**src/rtl/top_level_pkg.sv**
```systemverilog
// rtl/top_level_pkg.sv - shared constants, framing states and sample type
// Defaults for the UART link plus the Q8.8 sample format used by the SMA path.
package top_level_pkg;

  localparam int CLK_HZ_DEF = 50_000_000;
  localparam int BAUD_DEF   = 115_200;
  localparam int HDR_BYTES  = 12;
  localparam int FIFO_DEPTH = 16;

  typedef enum logic [1:0] {
    HDR,
    DATA_LO,
    DATA_HI
  } frame_state_t;

  typedef logic signed [15:0] q8_8_t;

endpackage

```
**src/rtl/top_level_uart_rx.sv**
```systemverilog
// rtl/top_level_uart_rx.sv - 8N1 UART receiver with start-bit qualification
// Emits a one-cycle strobe at the stop-bit centre; bytes with a low stop bit are dropped.
module uart_rx
  import top_level_pkg::*;
#(
  parameter int CLKS_PER_BIT = 434
) (
  input  logic       i_clk,
  input  logic       i_rst,
  input  logic       i_rx,
  output logic [7:0] o_data,
  output logic       o_valid
);

  typedef enum logic [1:0] {RX_IDLE, RX_START, RX_DATA, RX_STOP} rx_state_t;

  localparam int CW = (CLKS_PER_BIT > 2) ? $clog2(CLKS_PER_BIT) : 1;
  localparam logic [CW-1:0] FULL = CW'(CLKS_PER_BIT - 1);
  localparam logic [CW-1:0] HALF = CW'(CLKS_PER_BIT / 2 - 1);

  // [1:0] is the synchronizer, [2] holds the previous synchronized level
  logic [2:0]    r_sync;
  rx_state_t     r_state;
  rx_state_t     w_next;
  logic [CW-1:0] r_cnt;
  logic [2:0]    r_bit;
  logic [7:0]    r_data;
  logic          w_rx;
  logic          w_fall;
  logic          w_tick;

  assign w_rx   = r_sync[1];
  assign w_fall = r_sync[2] & ~r_sync[1];
  assign w_tick = (r_state == RX_START) ? (r_cnt == HALF) : (r_cnt == FULL);
  assign o_data = r_data;

  always_ff @(posedge i_clk) begin
    if (i_rst) begin
      r_sync  <= 3'b111;
      r_state <= RX_IDLE;
    end else begin
      r_sync  <= {r_sync[1:0], i_rx};
      r_state <= w_next;
    end
  end

  always_ff @(posedge i_clk) begin
    if (i_rst) begin
      r_cnt  <= '0;
      r_bit  <= '0;
      r_data <= '0;
    end else begin
      if (r_state == RX_IDLE || w_tick) r_cnt <= '0;
      else                              r_cnt <= r_cnt + CW'(1);
      if (r_state == RX_DATA && w_tick) begin
        r_data <= {w_rx, r_data[7:1]};
        r_bit  <= r_bit + 3'd1;
      end
    end
  end

  always_comb begin
    w_next = r_state;
    case (r_state)
      RX_IDLE:  if (w_fall) w_next = RX_START;
      RX_START: if (w_tick) w_next = w_rx ? RX_IDLE : RX_DATA;
      RX_DATA:  if (w_tick && r_bit == 3'd7) w_next = RX_STOP;
      RX_STOP:  if (w_tick) w_next = RX_IDLE;
      default:  w_next = RX_IDLE;
    endcase
  end

  always_comb begin
    o_valid = (r_state == RX_STOP) && w_tick && w_rx;
  end

endmodule

```
**src/rtl/top_level.sv**
```systemverilog
// rtl/top_level.sv - UART framed Q8.8 moving-average filter with TX byte FIFO
// Define TOP_LEVEL_HDR_ECHO_EN to also echo every valid header byte to the transmitter.
module top_level
  import top_level_pkg::*;
#(
  parameter int CLK_HZ   = CLK_HZ_DEF,
  parameter int BAUD     = BAUD_DEF,
  parameter int WIN_LOG2 = 1
) (
  input  logic clk,
  input  logic reset_n,
  input  logic uart_rx,
  output logic uart_tx
);

  localparam int CLKS_PER_BIT = CLK_HZ / BAUD;
  localparam int WIN = 1 << WIN_LOG2;
  localparam int SW  = 16 + WIN_LOG2;
  localparam int CW  = (CLKS_PER_BIT > 2) ? $clog2(CLKS_PER_BIT) : 1;
  localparam int PW  = $clog2(FIFO_DEPTH);
  localparam logic [CW-1:0] FULL = CW'(CLKS_PER_BIT - 1);

  logic [7:0] w_rx_data;
  logic       w_rx_valid;

  uart_rx #(.CLKS_PER_BIT(CLKS_PER_BIT)) u_rx (
    .i_clk   (clk),
    .i_rst   (reset_n),
    .i_rx    (uart_rx),
    .o_data  (w_rx_data),
    .o_valid (w_rx_valid)
  );

  frame_state_t r_state, w_next_state;
  logic [3:0]   r_byte_cnt;
  logic [31:0]  r_len, r_samp_cnt;
  logic [31:0]  w_len_full, w_samp_next;
  logic [7:0]   r_lo;
  logic         w_hdr_byte_v, w_hdr_last, w_lo_v, w_sample_v;
  q8_8_t        w_sample;

  // Last header byte completes the length in the same cycle it arrives
  assign w_len_full  = {w_rx_data, r_len[23:0]};
  assign w_samp_next = r_samp_cnt + 32'd1;
  assign w_sample    = {w_rx_data, r_lo};

  always_ff @(posedge clk) begin
    if (reset_n) r_state <= HDR;
    else         r_state <= w_next_state;
  end

  always_comb begin
    w_next_state = r_state;
    case (r_state)
      HDR:     if (w_hdr_last) w_next_state = (w_len_full == 32'd0) ? HDR : DATA_LO;
      DATA_LO: if (w_rx_valid) w_next_state = DATA_HI;
      DATA_HI: if (w_rx_valid) w_next_state = (w_samp_next == r_len) ? HDR : DATA_LO;
      default: w_next_state = HDR;
    endcase
  end

  always_comb begin
    w_hdr_byte_v = (r_state == HDR) && w_rx_valid;
    w_hdr_last   = w_hdr_byte_v && (r_byte_cnt == 4'(HDR_BYTES - 1));
    w_lo_v       = (r_state == DATA_LO) && w_rx_valid;
    w_sample_v   = (r_state == DATA_HI) && w_rx_valid;
  end

  always_ff @(posedge clk) begin
    if (reset_n) begin
      r_byte_cnt <= '0;
      r_len      <= '0;
      r_samp_cnt <= '0;
      r_lo       <= '0;
    end else begin
      if (w_hdr_byte_v) begin
        r_byte_cnt <= w_hdr_last ? 4'd0 : r_byte_cnt + 4'd1;
        if (r_byte_cnt[3]) r_len[8*r_byte_cnt[1:0] +: 8] <= w_rx_data;
        r_samp_cnt <= '0;
      end
      if (w_lo_v)     r_lo       <= w_rx_data;
      if (w_sample_v) r_samp_cnt <= w_samp_next;
    end
  end

  q8_8_t                r_hist [WIN];
  logic signed [SW-1:0] r_sum, w_sum_next;
  logic [15:0]          r_sma;
  logic                 r_sma_p1, r_sma_p2, r_hi_pend;

  assign w_sum_next = r_sum + SW'(w_sample) - SW'(r_hist[WIN-1]);

  // Sample -> sum (+1) -> sma (+2, low byte pushed) -> high byte pushed (+3)
  always_ff @(posedge clk) begin
    if (reset_n || w_hdr_last) begin
      for (int i = 0; i < WIN; i++) r_hist[i] <= '0;
      r_sum <= '0;
    end else if (w_sample_v) begin
      for (int i = WIN - 1; i > 0; i--) r_hist[i] <= r_hist[i-1];
      r_hist[0] <= w_sample;
      r_sum     <= w_sum_next;
    end
  end

  always_ff @(posedge clk) begin
    if (reset_n) begin
      r_sma_p1  <= 1'b0;
      r_sma_p2  <= 1'b0;
      r_hi_pend <= 1'b0;
      r_sma     <= '0;
    end else begin
      r_sma_p1  <= w_sample_v;
      r_sma_p2  <= r_sma_p1;
      r_hi_pend <= r_sma_p2;
      if (r_sma_p1) r_sma <= 16'(r_sum >>> WIN_LOG2);
    end
  end

  logic       w_echo_v;
  logic [7:0] w_echo_d;
`ifdef TOP_LEVEL_HDR_ECHO_EN
  logic       r_echo_v;
  logic [7:0] r_echo_d;
  always_ff @(posedge clk) begin
    if (reset_n) begin
      r_echo_v <= 1'b0;
      r_echo_d <= '0;
    end else begin
      r_echo_v <= w_hdr_byte_v;
      r_echo_d <= w_rx_data;
    end
  end
  assign w_echo_v = r_echo_v;
  assign w_echo_d = r_echo_d;
`else
  assign w_echo_v = 1'b0;
  assign w_echo_d = 8'h00;
`endif

  logic          w_push, w_wr, w_pop, w_full, w_empty;
  logic [7:0]    w_push_data;
  logic [7:0]    r_mem [FIFO_DEPTH];
  logic [PW-1:0] r_wp, r_rp;
  logic [PW:0]   r_count;

  assign w_push      = w_echo_v | r_sma_p2 | r_hi_pend;
  assign w_push_data = w_echo_v ? w_echo_d : (r_sma_p2 ? r_sma[7:0] : r_sma[15:8]);
  assign w_full      = (r_count == (PW+1)'(FIFO_DEPTH));
  assign w_empty     = (r_count == '0);
  assign w_wr        = w_push && (!w_full || w_pop);

  always_ff @(posedge clk) begin
    if (w_wr) r_mem[r_wp] <= w_push_data;
  end

  always_ff @(posedge clk) begin
    if (reset_n) begin
      r_wp    <= '0;
      r_rp    <= '0;
      r_count <= '0;
    end else begin
      if (w_wr)  r_wp <= r_wp + PW'(1);
      if (w_pop) r_rp <= r_rp + PW'(1);
      case ({w_wr, w_pop})
        2'b10:   r_count <= r_count + (PW+1)'(1);
        2'b01:   r_count <= r_count - (PW+1)'(1);
        default: r_count <= r_count;
      endcase
    end
  end

  logic          r_tx_busy;
  logic [9:0]    r_tx_shift;
  logic [CW-1:0] r_tx_cnt;
  logic [3:0]    r_tx_bit;
  logic          w_bit_end, w_tx_done;

  assign w_bit_end = r_tx_busy && (r_tx_cnt == FULL);
  assign w_tx_done = w_bit_end && (r_tx_bit == 4'd9);
  // Reload straight from the final stop-bit clock so frames run back-to-back
  assign w_pop     = (!r_tx_busy || w_tx_done) && !w_empty;
  assign uart_tx   = !r_tx_busy || r_tx_shift[0];

  always_ff @(posedge clk) begin
    if (reset_n) begin
      r_tx_busy  <= 1'b0;
      r_tx_shift <= '1;
      r_tx_cnt   <= '0;
      r_tx_bit   <= '0;
    end else if (w_pop) begin
      r_tx_busy  <= 1'b1;
      r_tx_shift <= {1'b1, r_mem[r_rp], 1'b0};
      r_tx_cnt   <= '0;
      r_tx_bit   <= '0;
    end else if (w_tx_done) begin
      r_tx_busy <= 1'b0;
    end else if (w_bit_end) begin
      r_tx_shift <= {1'b1, r_tx_shift[9:1]};
      r_tx_cnt   <= '0;
      r_tx_bit   <= r_tx_bit + 4'd1;
    end else if (r_tx_busy) begin
      r_tx_cnt <= r_tx_cnt + CW'(1);
    end
  end

endmodule

```
**config.mk**
```make
export PLATFORM = ihp-sg13g2
export DESIGN_NAME = top_level
export DESIGN_NICKNAME = d
export VERILOG_FILES = /design/src/rtl/top_level_pkg.sv /design/src/rtl/top_level_uart_rx.sv /design/src/rtl/top_level.sv
export SDC_FILE = /design/constraint.sdc
export NUM_CORES = 1
export LEC_CHECK = 0
export ABC_AREA = 1
export BUFFER_PORTS_ARGS = -buffer_cell sg13g2_buf_2
export CAP_MARGIN = 0
export CORE_MARGIN = 25
export CORE_UTILIZATION = 25
export CTS_CLUSTER_SIZE = 5
export DETAILED_ROUTE_END_ITERATION = 10
export PLACE_DENSITY = 0.43
export SYNTH_ARGS = -nofsm -noshare
export SYNTH_HDL_FRONTEND = slang
export SYNTH_HIERARCHICAL = 1
export SYNTH_SLANG_ARGS = --single-unit
```
**constraint.sdc**
```tcl
create_clock -name clk -period 3.9 [get_ports clk]
set_input_delay 0.195 -clock clk [delete_from_list [all_inputs] [get_ports clk]]
set_output_delay 0.195 -clock clk [all_outputs]
set_load 0.02 [all_outputs]
```
# Word-level counts from Yosys, hierarchy flattened
# Memory sizes are Yosys's and may differ from the RTL's. A register that Yosys moved wholly into a read port is not among the register bits.
# Cells that the tools add are included.
[totals] out_inout_bits=1 word_cells=142 ff_bits=175 mem_bits_rw=160 input_bits=3 n_memories=2
[classes] n_bitwise=6 n_mux=37 reduce_logical=37 n_eq_ne=23 n_addsub=13 n_shift=2
[mem_list] memory="r_mem" depth=16 word_bits=8 rd=1 rd_ports_with_merged_regs=1 wr=1 line="top_level.sv:142" source="logic [7:0] r_mem [FIFO_DEPTH];"
[mem_list] memory="r_hist" depth=2 word_bits=16 rd=2 rd_ports_with_merged_regs=0 wr=2 line="top_level.sv:86" source="q8_8_t r_hist [WIN];"
[ops] op="2-to-1 mux 32 bit" n=2
[ops] op="2-to-1 mux 9 bit" n=5
[ops] op="negation 5 -> 34 bit" n=1
[ops] op="variable shift 8 x 34 -> 32 bit, first input constant" n=1
[ops] op="variable part select 8 x 34 -> 32 bit" n=1
[ops] op="adder 32 x 1 -> 32 bit, second input constant" n=1
[ops] op="bitwise mux 32 bit" n=1
[ops] op="equality test 32 bit" n=1
[ops] op="logical NOT 32 bit" n=1
[ops] op="2-to-1 mux 16 bit" n=2
[ops] op="adder 9 x 1 -> 9 bit, second input constant" n=2
[ops] op="equality test 9 bit, second input constant" n=2
[ops] op="adder 17 x 16 -> 17 bit" n=1
[ops] op="subtractor 17 x 16 -> 17 bit" n=1
[ops] op="adder 4 x 1 -> 4 bit, second input constant" n=4
[ops] op="2-to-1 mux 2 bit" n=8
[ops] op="logical AND 1 bit" n=12
[ops] op="2-to-1 mux 1 bit" n=12
[ops] op="2-to-1 mux 4 bit" n=3
[ops] op="!= test 2 bit, second input constant" n=5
[ops] op="case mux 5 bit (2 select lines)" n=1
[ops] op="nonzero test 2 bit" n=5
[ops] op="equality test 9 x 8 -> 1 bit, second input constant" n=1
[ops] op="equality test 2 bit, second input constant" n=4
[ops] op="other kinds (22)" n=41

# Longest topological paths before layout
# Gate-level depths: netlist of run 1.
[logic_depth] ltp_word=10 ltp_mapped=29 ltp_nobuf=28

# Modules after synthesis
# The synthesis of run 1 kept the hierarchy.
[modules_own_cells] mod="top_level" n_inst=1 area_each_um2=29711.7 seq_area_each_um2=15382.5 cells_each=2043
[modules_own_cells] mod="uart_rx" n_inst=1 area_each_um2=2331.5 seq_area_each_um2=1224.7 cells_each=140

# Worst setup path after synthesis of run 1
# No wires, ideal clock.
[synth_timing] kind="register -> register" start="register r_samp_cnt[1]" end="register r_state[0] (netlist name)" n_path_buf=2 period_less_slack_ns=2.448 required_time_ns=3.774 path_slack_ns=1.452 path_stages_with_launch=24 t_arrival_ns=2.322 setup_time_ns=0.126 cell_sequence="dfrbpq_1 buf_16 nand2_2 nor3_2 nand4_1 nor3_2 nand4_1 buf_4 nor3_2 nand4_1 nor3_2 nand4_1 nor2_2 nand3_1 nand2_2 nand2_2 xnor2_1 nor2_2 nor2b_2 nand3_1 nand2_2 nand2_2 nand2_2 a21oi_2"
[synth_lines] item="from (decl)" line="top_level.sv:36" source="logic [31:0] r_len, r_samp_cnt;"
[synth_lines] item="from (signal assigned)" line="top_level.sv:82" source="if (w_sample_v) r_samp_cnt <= w_samp_next;"

==> results of run 1 <==
where the power goes:
| group | internal (uW) | switching [uW] |
|---|---|---|
| Clock | 3600 | 1400 |
| Sequential | 4850 | 46.3 |
| Combinational | 219 | 515 |
| Total | 8660 | 1960 |
through the flow:
| stage | total power, uW | hold WS (ns) | std cells | instance area [um2] |
|---|---|---|---|---|
| 2_1_floorplan | 5420 | 0.251 | 2520 | 34500 |
| 3_3_place_gp | 5650 | 0.260 | 2497 | 34200 |
| 3_5_place_dp | 5670 | 0.267 | 2497 | 34200 |
| 4_1_cts | 10700 | 0.131 | 2596 | 38600 |
| 5_1_grt | 11000 | 0.138 | 2596 | 38600 |
| 6_report | 10600 | 0.181 | 2596 | 38600 |
cells in the final DEF, fill, tap and decap left out, drive strengths merged:
cell | netlist | final
nand2 | 349 | 349
dfrbpq | 339 | 339
tiehi | 2 | 339
o21ai | 297 | 297
inv | 264 | 265
buf | 169 | 244
a21oi | 180 | 180
nor2 | 172 | 172
nand3 | 139 | 139
xnor2 | 56 | 56
nor3 | 54 | 54
nand2b | 50 | 50
nor2b | 28 | 28
a22oi | 23 | 23
nand4 | 16 | 16
xor2 | 14 | 14
nor4 | 13 | 13
nand3b | 9 | 9
and2 | 3 | 3
or2 | 2 | 2
a21o | 1 | 1
a221oi | 1 | 1
and3 | 1 | 1
dlygate4sd3 | 0 | 1
sequential cells by signal, indices dropped and copies added, names as in the netlist, 9 cells and up, named ones only:
signal and count:
r_mem 128, r_sma 16, r_len 32, u_rx/r_cnt 9, r_hist 32, r_tx_shift 9, r_samp_cnt 32, r_tx_cnt 9
r_sum 17
worst reg2reg max path, stage delays in order, from the launching register on:
cell	delay (ns)
dfrbpq_1	0.24
nand3_1	0.18
nor3_1	0.13
nand4_1	0.22
nor3_2	0.14
nand4_1	0.21
nor3_2	0.14
nand4_1	0.21
nor3_1	0.14
nand4_1	0.25
nor3_2	0.22
nand3_1	0.21
nand2b_1	0.10
and2_1	0.11
nor2_1	0.04
nor2_1	0.06
nand3_1	0.11
nand2_2	0.05
nand2_2	0.05
nand2_2	0.04
a21oi_2	0.05
path summary, 6_finish.rpt:
path | startpoint | endpoint | slack (ns) | depth (start not counted)
max reg2reg | r_samp_cnt[0] | r_state[0] | 0.90 | 20
max | r_samp_cnt[0] | r_state[0] | 0.90 | 20
min | reset_n | u_rx/r_sync[1] | 0.18 | 3
min reg2reg | u_rx/r_sync[0] | u_rx/r_sync[1] | 0.27 | 1
Yosys cell counts, drive strengths merged:
master	n	share of area, %
nand3b	9	0.36
and3	1	0.040
tiehi	2	0.045
xnor2	56	2.5
nand4	16	0.54
a221oi	1	0.045
xor2	14	0.63
nor2b	28	0.84
or2	2	0.057
and2	3	0.085
nand2b	50	1.4
dlygate4sd2	1	0.045
inv	264	4.5
a21oi	180	5.1
dfrbpq	339	52
nor4	13	0.44
o21ai	297	8.4
nand2	349	8.1
nor3	54	1.9
nor2	172	4.0
a22oi	23	0.78
nand3	139	3.9
buf	169	4.2
a21o	1	0.040
final cells by class:
type	instances	area [um2]
inverters	264	1450
multi-input cells	1408	12600
flip-flops and latches	339	16600
repair buffers	148	1090
clock buffers	97	4400
clock inverters	1	5.44
fillers	8516	88300
tie cells	339	2460
per-layer routing:
| layer | up-vias | global-route usage, % | part of all wire, % |
|---|---|---|---|
| Metal1 | 7794 | - | - |
| Metal4 | 0 | 0 | 1.0 |
| Metal2 | 6195 | 11.5 | 53 |
| Metal5 | - | 0 | 0 |
| Metal3 | 111 | 8.56 | 46 |
cells by family (layout without fill, tap and decap cells):
group           Yosys count  after routing  share of synthesized area [%]
xor+xnor                 70             70                           3.17
simple gates            836            836                           21.8
other cells               2            339                         0.0453
buf+inv                 434            510                           8.73
compound gates          502            502                           14.4
flops                   339            339                           51.8
==> impl_metrics.yaml, run 1 <==
hold_path:
  min_path_type: "in2reg"
sta:
  hold_viol: 0
  drv_fanout: 1
  slew_headroom_pct: 82.0
  max_clock_freq_ghz: 0.334
  clock_skew_ns: 0.0105
  setup_viol: 0
  setup_ws_ns: 0.902
  rsz0062_at_grt: "false"
  final.min_clock_period_ns: 3.00
  slew_viol_final: 0
  tns_ns: 0
  worst_pin_slew_ns: 0.451
  fin_crit_sh_pct: 76.9
clock_network:
  clk_latency_ns: 0.33
  hold_buffers: 1
  cts_buffer_depth: 3
  ctsHtreeMaxLevel: 4
  cts_resized: 0
  clk_pin_slew_ns: 0.02
  clock_sinks: 339
  postCtsSetupBuffers: 0
  cts_tree: "done"
  cts_made_buffers: 85
  cts-root-buf: "buf_16"
logic_synthesis:
  synth_warnings: 4
  ys_seq_area_share_pct: 51.8
  netlist_area_um2: 32000
  syn_avg_cell_area_um2: 14.7
  ys_ff_latch: 339
  syn_inst: 2183
  ys_types: 36
global_routing:
  antenna_found_initial: 0
  grt_max_degree: 17
  grt_pass1_wl_mm: 97.2
  grt_pass1_vias: 14700
  grt-ovfl-total: 0
  track_usage_pct: 4.95
routing:
  ant_nets: 0
  drc: 0
  dr.pass1.iters: 5
  dr_wl_metal3_mm: 28.5
  first_iter_violations: 461
  wl_metal4_um: 633
  dr_total_vias: 14100
  wl_mm: 61.4
  routedWlPerCell_um: 23.7
  via_per_inst: 5.43
  wl_metal2_mm: 32.3
critical_path:
  worstSetupStartpointType: "flop"
  crit_buf_inv: 0
  worst-path-max-fanout: 5
  worstPathArrival_ns: 3.20
  critPathTopFamily: "simple AND/OR/NAND/NOR gates"
  critPathKind: "reg2reg"
  crit_path_top_delay_cell: "nand4_1"
  crit_path_end_kind: "flop"
  cpPeakStageDelay_ns: 0.25
  cpMostUsedCell: "nand4_1"
  path_cells: "nand3_1 > nor3_1 > nand4_1 > nor3_2 > nand4_1 > nor3_2 > nand4_1 > nor3_1 > nand4_1 > nor3_2 > nand3_1 > nand2b_1 > and2_1 > nor2_1 > nor2_1 > nand3_1 > nand2_2 > nand2_2 > nand2_2 > a21oi_2"
  worstPathRequired_ns: 4.10
flow_run:
  drv_cap: 0
floorplan:
  core_area_um2: 127000
  die_y_um: 408
  io_pins: 4
  die_x_um: 408
  die-area_um2: 166000
  nWellTaps: 0
  initial_core_util_pct: 25.3
  row_count: 94
placed_design:
  io_buffers: 3
  place_ws_ns: 0.856
  gp_congestion: 0.454
  dpl.hpwl_mm: 46.5
status:
  status: "finished with violations"
  violations: "fanout limit"
final_layout:
  final_layout_size_suffix_gt1_share_pct: 6.16
  fin_util_pct: 30.4
  area_growth_pct: 20.6
  antenna_cells: 0
  nets: 2588
pwr:
  leakagePower_uw: 5.69
  pwr_density_cell_nw_per_um2: 275
  peakVddDrop_v: 0.0134
Note: power is estimated with default switching activity, not from simulation.
==> inputs of run 2 (changes only) <==
- ABC_AREA: 1 -> 0
- PLACE_DENSITY: 0.43 -> 0.44
- clock period: 3.9 -> 2.7 ns (I/O delays scaled with it)
==> run 2 against run 1 <==
Effect of this change:
- the run still ends with fanout limit unresolved
- synthesized area rose by 7.3%
- non-clock buffer count rose by 42
- flip-flop and latch count did not move
- largest power group unchanged
- core utilization fell by 0.61 points
- worst hold slack improved by 0.10 ns
- power rose by 41%
==> impl_metrics.yaml, run 2 <==
status:
  status: "finished with violations"
  violations: "fanout limit"
clock_network:
  cts_made_buffers: 85
  clk_latency_ns: 0.33
  cts_tree: "done"
  cts_buffer_depth: 3
  clock_sinks: 339
  clk_pin_slew_ns: 0.02
  ctsHtreeMaxLevel: 4
  cts-root-buf: "buf_16"
critical_path:
  worstPathArrival_ns: 2.72
  critPathKind: "reg2reg"
  rrSetupSlack_ns: 0.18
  crit_path_top_delay_cell: "a221oi_1"
  worstSetupStartpointType: "flop"
  r2r-end: "r_sum[16]"
  cp-startpoint: "r_lo[1]"
  path_cells: "nand2b_1 > a21o_1 > a221oi_1 > a21o_1 > and4_1 > nand2_1 > a221oi_1 > a221oi_1 > buf_2 > a21o_1 > a221oi_1 > buf_1 > a21o_2 > a21o_1"
  worst-path-max-fanout: 6
  cp-endpoint: "r_sum[16]"
  r2r_cells: 14
  reg2reg_from: "r_lo[1]"
  worstPathRequired_ns: 2.90
  cpPeakStageDelay_ns: 0.30
  crit_path_end_kind: "flop"
global_routing:
  grt-ovfl-total: 0
  grt_pass1_vias: 15200
  grt_max_degree: 17
  antenna_found_initial: 0
  track_usage_pct: 4.82
  grt_pass1_wl_mm: 102
placed_design:
  dpl.hpwl_mm: 48.5
  io_buffers: 3
  gp_congestion: 0.457
  dp.cells: 2423
logic_synthesis:
  synth.area.top_cells: "dfrbpq_1 48%, a21oi_1 5.7%, nand2_1 5.3%, nor2_1 4.4%, buf_1 4.2%"
  synth_commonest_cells: "339 x dfrbpq_1, 249 x nand2_1, 218 x a21oi_1"
  yosysMostFrequentCell: "dfrbpq_1"
  syn_avg_cell_area_um2: 15.9
  netlist_area_um2: 34400
  ys_seq_area_share_pct: 48.3
  syn_inst: 2169
  synth_flop_cell: "dfrbpq_1"
  synth_top_area_share_pct: 48.3
  ys_ff_latch: 339
  synth_warnings: 4
  ys_types: 37
  synth_top_area_cell: "dfrbpq_1"
routing:
  wl_mm: 65.3
  first_iter_violations: 747
  dr.pass1.iters: 5
  routedWlPerCell_um: 25.9
  dr_total_vias: 14700
  ant_nets: 0
  drc: 0
  via_per_inst: 5.82
floorplan:
  die-area_um2: 177000
  row_count: 97
  die_x_um: 421
  core_area_um2: 136000
  initial_core_util_pct: 25.3
  io_pins: 4
  nWellTaps: 0
  die_y_um: 421
sta:
  setup_viol: 0
  hold_viol: 0
  max_clock_freq_ghz: 0.396
  slew_viol_final: 0
  drv_fanout: 1
  worst_pin_slew_ns: 0.492
  final.min_clock_period_ns: 2.52
  fin_crit_sh_pct: 93.4
  fin_hold_ws_ns: 0.280
  clock_skew_ns: 0.0211
  rsz0062_at_grt: "true"
  slew_headroom_pct: 80.4
final_layout:
  area_growth_pct: 17.7
  final_cells: 2525
  regMostFlops: "r_mem"
  fin_util_pct: 29.8
  final_layout_size_suffix_gt1_share_pct: 5.07
  final_cell_mix: "339 x dfrbpq_1, 339 x tiehi, 249 x nand2_1"
  largest_reg_flops: 128
  antenna_cells: 0
  nets: 2517
hold_path:
  min_path_type: "reg2reg"
  hp-start: "r_mem[0][4]"
pwr:
  pwr_density_cell_nw_per_um2: 369
  leakagePower_uw: 6.15
  peakVddDrop_v: 0.00790
flow_run:
  drv_cap: 0
## run 2: cell types whose count changed in the layout (fill, tap and decap cells not counted), sizes merged, moves of 24 or more
| cell | previous run | this run |
|---|---|---|
| and2 | 3 | 27 |
| a21oi | 180 | 223 |
| inv | 265 | 81 |
| nor2b | 28 | 71 |
| a22oi | 23 | 63 |
| mux4 | 0 | 36 |
| nand2 | 349 | 249 |
| mux2 | 0 | 24 |
| a21o | 1 | 44 |
| nor2 | 172 | 212 |
| nand3 | 139 | 52 |
| o21ai | 297 | 142 |
| buf | 244 | 284 |
## run 2: power breakdown
part           switching (uW)  internal (uW)  total, uW
clock network            2010           5200       7210
logic                     338            342        680
registers                77.6           6980       7060
total                    2420          12500      14900
## run 2: worst min-delay path by stage
stage / depth (start not counted) / slack [ns] / to
floorplan: 1 / 0.24 / u_rx/r_sync[0]
global placement: 1 / 0.27 / u_rx/r_sync[1]
detailed placement: 2 / 0.28 / r_mem[0][4]
CTS: 2 / 0.28 / r_mem[0][4]
global route: 1 / 0.29 / u_rx/r_sync[1]
finish: 2 / 0.28 / r_mem[0][4]
## run 2: critical path, delay by kind of cell, from the launching register on
family	cells	cell delay, ns
compound gates	9	1.48
simple gates	3	0.45
buf+inv	2	0.28
flops	1	0.19
## run 2: layout make-up
class	count	area, um2
fillers	9002	95200
clock inverters	1	5.44
repair buffers	190	1490
multi-input cells	1479	15100
inverters	80	435
flip-flops and latches	339	16600
clock buffers	97	4400
tie cells	339	2460
## run 2: cells by family after synthesis
group	count (synthesis)	share of synthesized area, %
AO/OA/AOI/OAI	490	14.1
XOR/XNOR	105	4.43
buffers and inverters	349	7.80
flip-flops	339	48.3
multiplexers	60	5.25
other	2	0.0422
AND/OR/NAND/NOR	824	20.1
## run 2: through the flow
step	cell area, um2	setup WS, ns	TNS [ns]	total power (uW)
finish	40500	0.177	0	14900
global route	40500	-0.0162	-0.0231	15400
CTS	40500	0.149	0	15100
detailed placement	36000	0.160	0	7780
global placement	36000	0.222	0	7780
floorplan	36800	0.311	0	7660
## run 2: timing repair
| item | 4_1_cts | 5_1_grt |
|---|---|---|
| hold buffers | 3 | 0 |
| setup endpoints to repair | 0 | 5 |
| gates resized for setup | 0 | 0 |
| endpoints found under the hold margin | 2 | 0 |
| setup buffers | 0 | 1 |
## run 2: routing by layer
metal	share of wire [%]	track usage, %	routed length, um	up-vias
Metal4	1.2	0.0259	772	0
Metal2	54	11.7	35400	6634
Metal5	0	0	0	-
Metal1	-	-	-	7935
Metal3	45	7.90	29100	139
==> inputs of run 3 (changes only) <==
- CORE_ASPECT_RATIO: unset -> 0.75
==> run 3 against run 2 <==
Effect of this change:
- the run still ends with fanout limit unresolved
- die area rose by 0.22%
- global-route usage rose by 0.088 points
- combinational power fell by 0.7%
- sequential power barely moved
- flip-flop and latch count did not move
- cell area barely moved
- fmax rose by 2.4%
- worst setup slack improved by 0.059 ns
- power barely moved
- register-to-register slack improved by 0.06 ns
- sequential share of layout area barely moved
- cell count barely moved
- largest cell class unchanged
- highest routed layer unchanged
==> impl_metrics.yaml, run 3 (synthesis results as in run 2) <==
global_routing:
  antenna_found_initial: 0
  grt_pass1_vias: 15400
  grt-ovfl-total: 0
  track_usage_pct: 4.91
  grt_pass1_wl_mm: 103
  grt_max_degree: 17
floorplan:
  io_pins: 4
  die-area_um2: 178000
  die_x_um: 478
  core_area_um2: 136000
  initial_core_util_pct: 25.3
  nWellTaps: 0
  die_y_um: 371
  row_count: 84
routing:
  routedWlPerCell_um: 26.3
  dr_total_vias: 14700
  wl_mm: 66.4
  dr.pass1.iters: 4
  first_iter_violations: 527
  drc: 0
  ant_nets: 0
  via_per_inst: 5.83
critical_path:
  cp-endpoint: "r_sum[11]"
  worstPathArrival_ns: 2.68
  worstPathRequired_ns: 2.92
  crit_path_end_kind: "flop"
  reg2reg_from: "r_lo[0]"
  r2r_cells: 14
  worst-path-max-fanout: 5
  critPathKind: "reg2reg"
  worstSetupStartpointType: "flop"
  cp-startpoint: "r_lo[0]"
  r2r-end: "r_sum[11]"
  rrSetupSlack_ns: 0.24
sta:
  worst_pin_slew_ns: 0.587
  hold_viol: 0
  setup_ws_ns: 0.236
  slew_headroom_pct: 76.6
  max_clock_freq_ghz: 0.406
  drv_fanout: 1
  fin_crit_sh_pct: 91.3
  final.min_clock_period_ns: 2.46
  clock_skew_ns: 0.0147
  setup_viol: 0
  slew_viol_final: 0
clock_network:
  clock_sinks: 339
  clk_latency_ns: 0.34
  cts_buffer_depth: 3
  cts_tree: "done"
  ctsHtreeMaxLevel: 4
  cts_made_buffers: 85
  cts-root-buf: "buf_16"
  clk_pin_slew_ns: 0.02
final_layout:
  fin_util_pct: 29.8
  final_cell_mix: "339 x dfrbpq_1, 339 x tiehi, 249 x nand2_1"
  regMostFlops: "r_mem"
  final_layout_size_suffix_gt1_share_pct: 5.03
  nets: 2518
  area_growth_pct: 17.7
  largest_reg_flops: 128
  design_area_um2: 40500
  antenna_cells: 0
placed_design:
  io_buffers: 3
  dpl_cell_area_um2: 36000
  gp_congestion: 0.455
  dpl.hpwl_mm: 50.0
  place_ws_ns: 0.124
status:
  status: "finished with violations"
  violations: "fanout limit"
hold_path:
  whs_path_depth: 2
  min_path_type: "in2reg"
pwr:
  pwr_density_cell_nw_per_um2: 369
  p_total_uw: 15000
  leakagePower_uw: 6.15
  peakVddDrop_v: 0.00452
flow_run:
  drv_cap: 0
## run 3: through the flow
step / std cells / hold slack [ns] / setup TNS [ns]
6_report: 2526 / 0.108 / 0
5_1_grt: 2526 / 0.0274 / -0.000661
4_1_cts: 2520 / 0.0801 / 0
3_5_place_dp: 2421 / 0.272 / 0
3_3_place_gp: 2421 / 0.270 / 0
2_1_floorplan: 2506 / 0.240 / 0
## run 3: worst min-delay path by stage
| stage | start | endpoint |
|---|---|---|
| CTS | reset_n | u_rx/r_sync[0] |
| detailed placement | u_rx/r_sync[0] | u_rx/r_sync[1] |
| finish | reset_n | u_rx/r_sync[0] |
| floorplan | uart_rx | u_rx/r_sync[0] |
| global placement | u_rx/r_sync[0] | u_rx/r_sync[1] |
| global route | reset_n | u_rx/r_sync[0] |
## run 3: worst max-delay path, cell delays in order (launching register included)
cell      delay, ns
dfrbpq_1       0.22
nor2b_1        0.22
a21o_1         0.15
a221oi_1       0.07
buf_2          0.11
a21o_1         0.13
and4_1         0.13
a221oi_1       0.26
a21oi_2        0.15
a21oi_1        0.18
buf_1          0.19
a21o_1         0.11
nand4_1        0.15
or4_1          0.22
nand3_1        0.04
## run 3: routing by layer
layer   GRT usage (%)  wire length, um
Metal2           10.1            30800
Metal3           9.56            34800
Metal4        0.00468              828
Metal5              0                0
## run 3: area by class of cell
type                    instances  area [um2]
fillers                      9042       95300
flip-flops and latches        339       16600
multi-input cells            1479       15100
clock buffers                  97        4400
tie cells                     339        2460
repair buffers                191        1460
inverters                      80         435
clock inverters                 1        5.44
## run 3: what timing repair did
| item | CTS | global route |
|---|---|---|
| gates resized for setup | 0 | 1 |
| endpoints found under the hold margin | 1 | 0 |
| setup buffers | 0 | 6 |
| endpoints found under the setup margin | 0 | 8 |
| hold buffers | 1 | 0 |
## run 3: power breakdown
part,switching [uW],internal (uW)
Combinational,334,341
Sequential,76.3,6980
Clock,2020,5200
Total,2430,12500
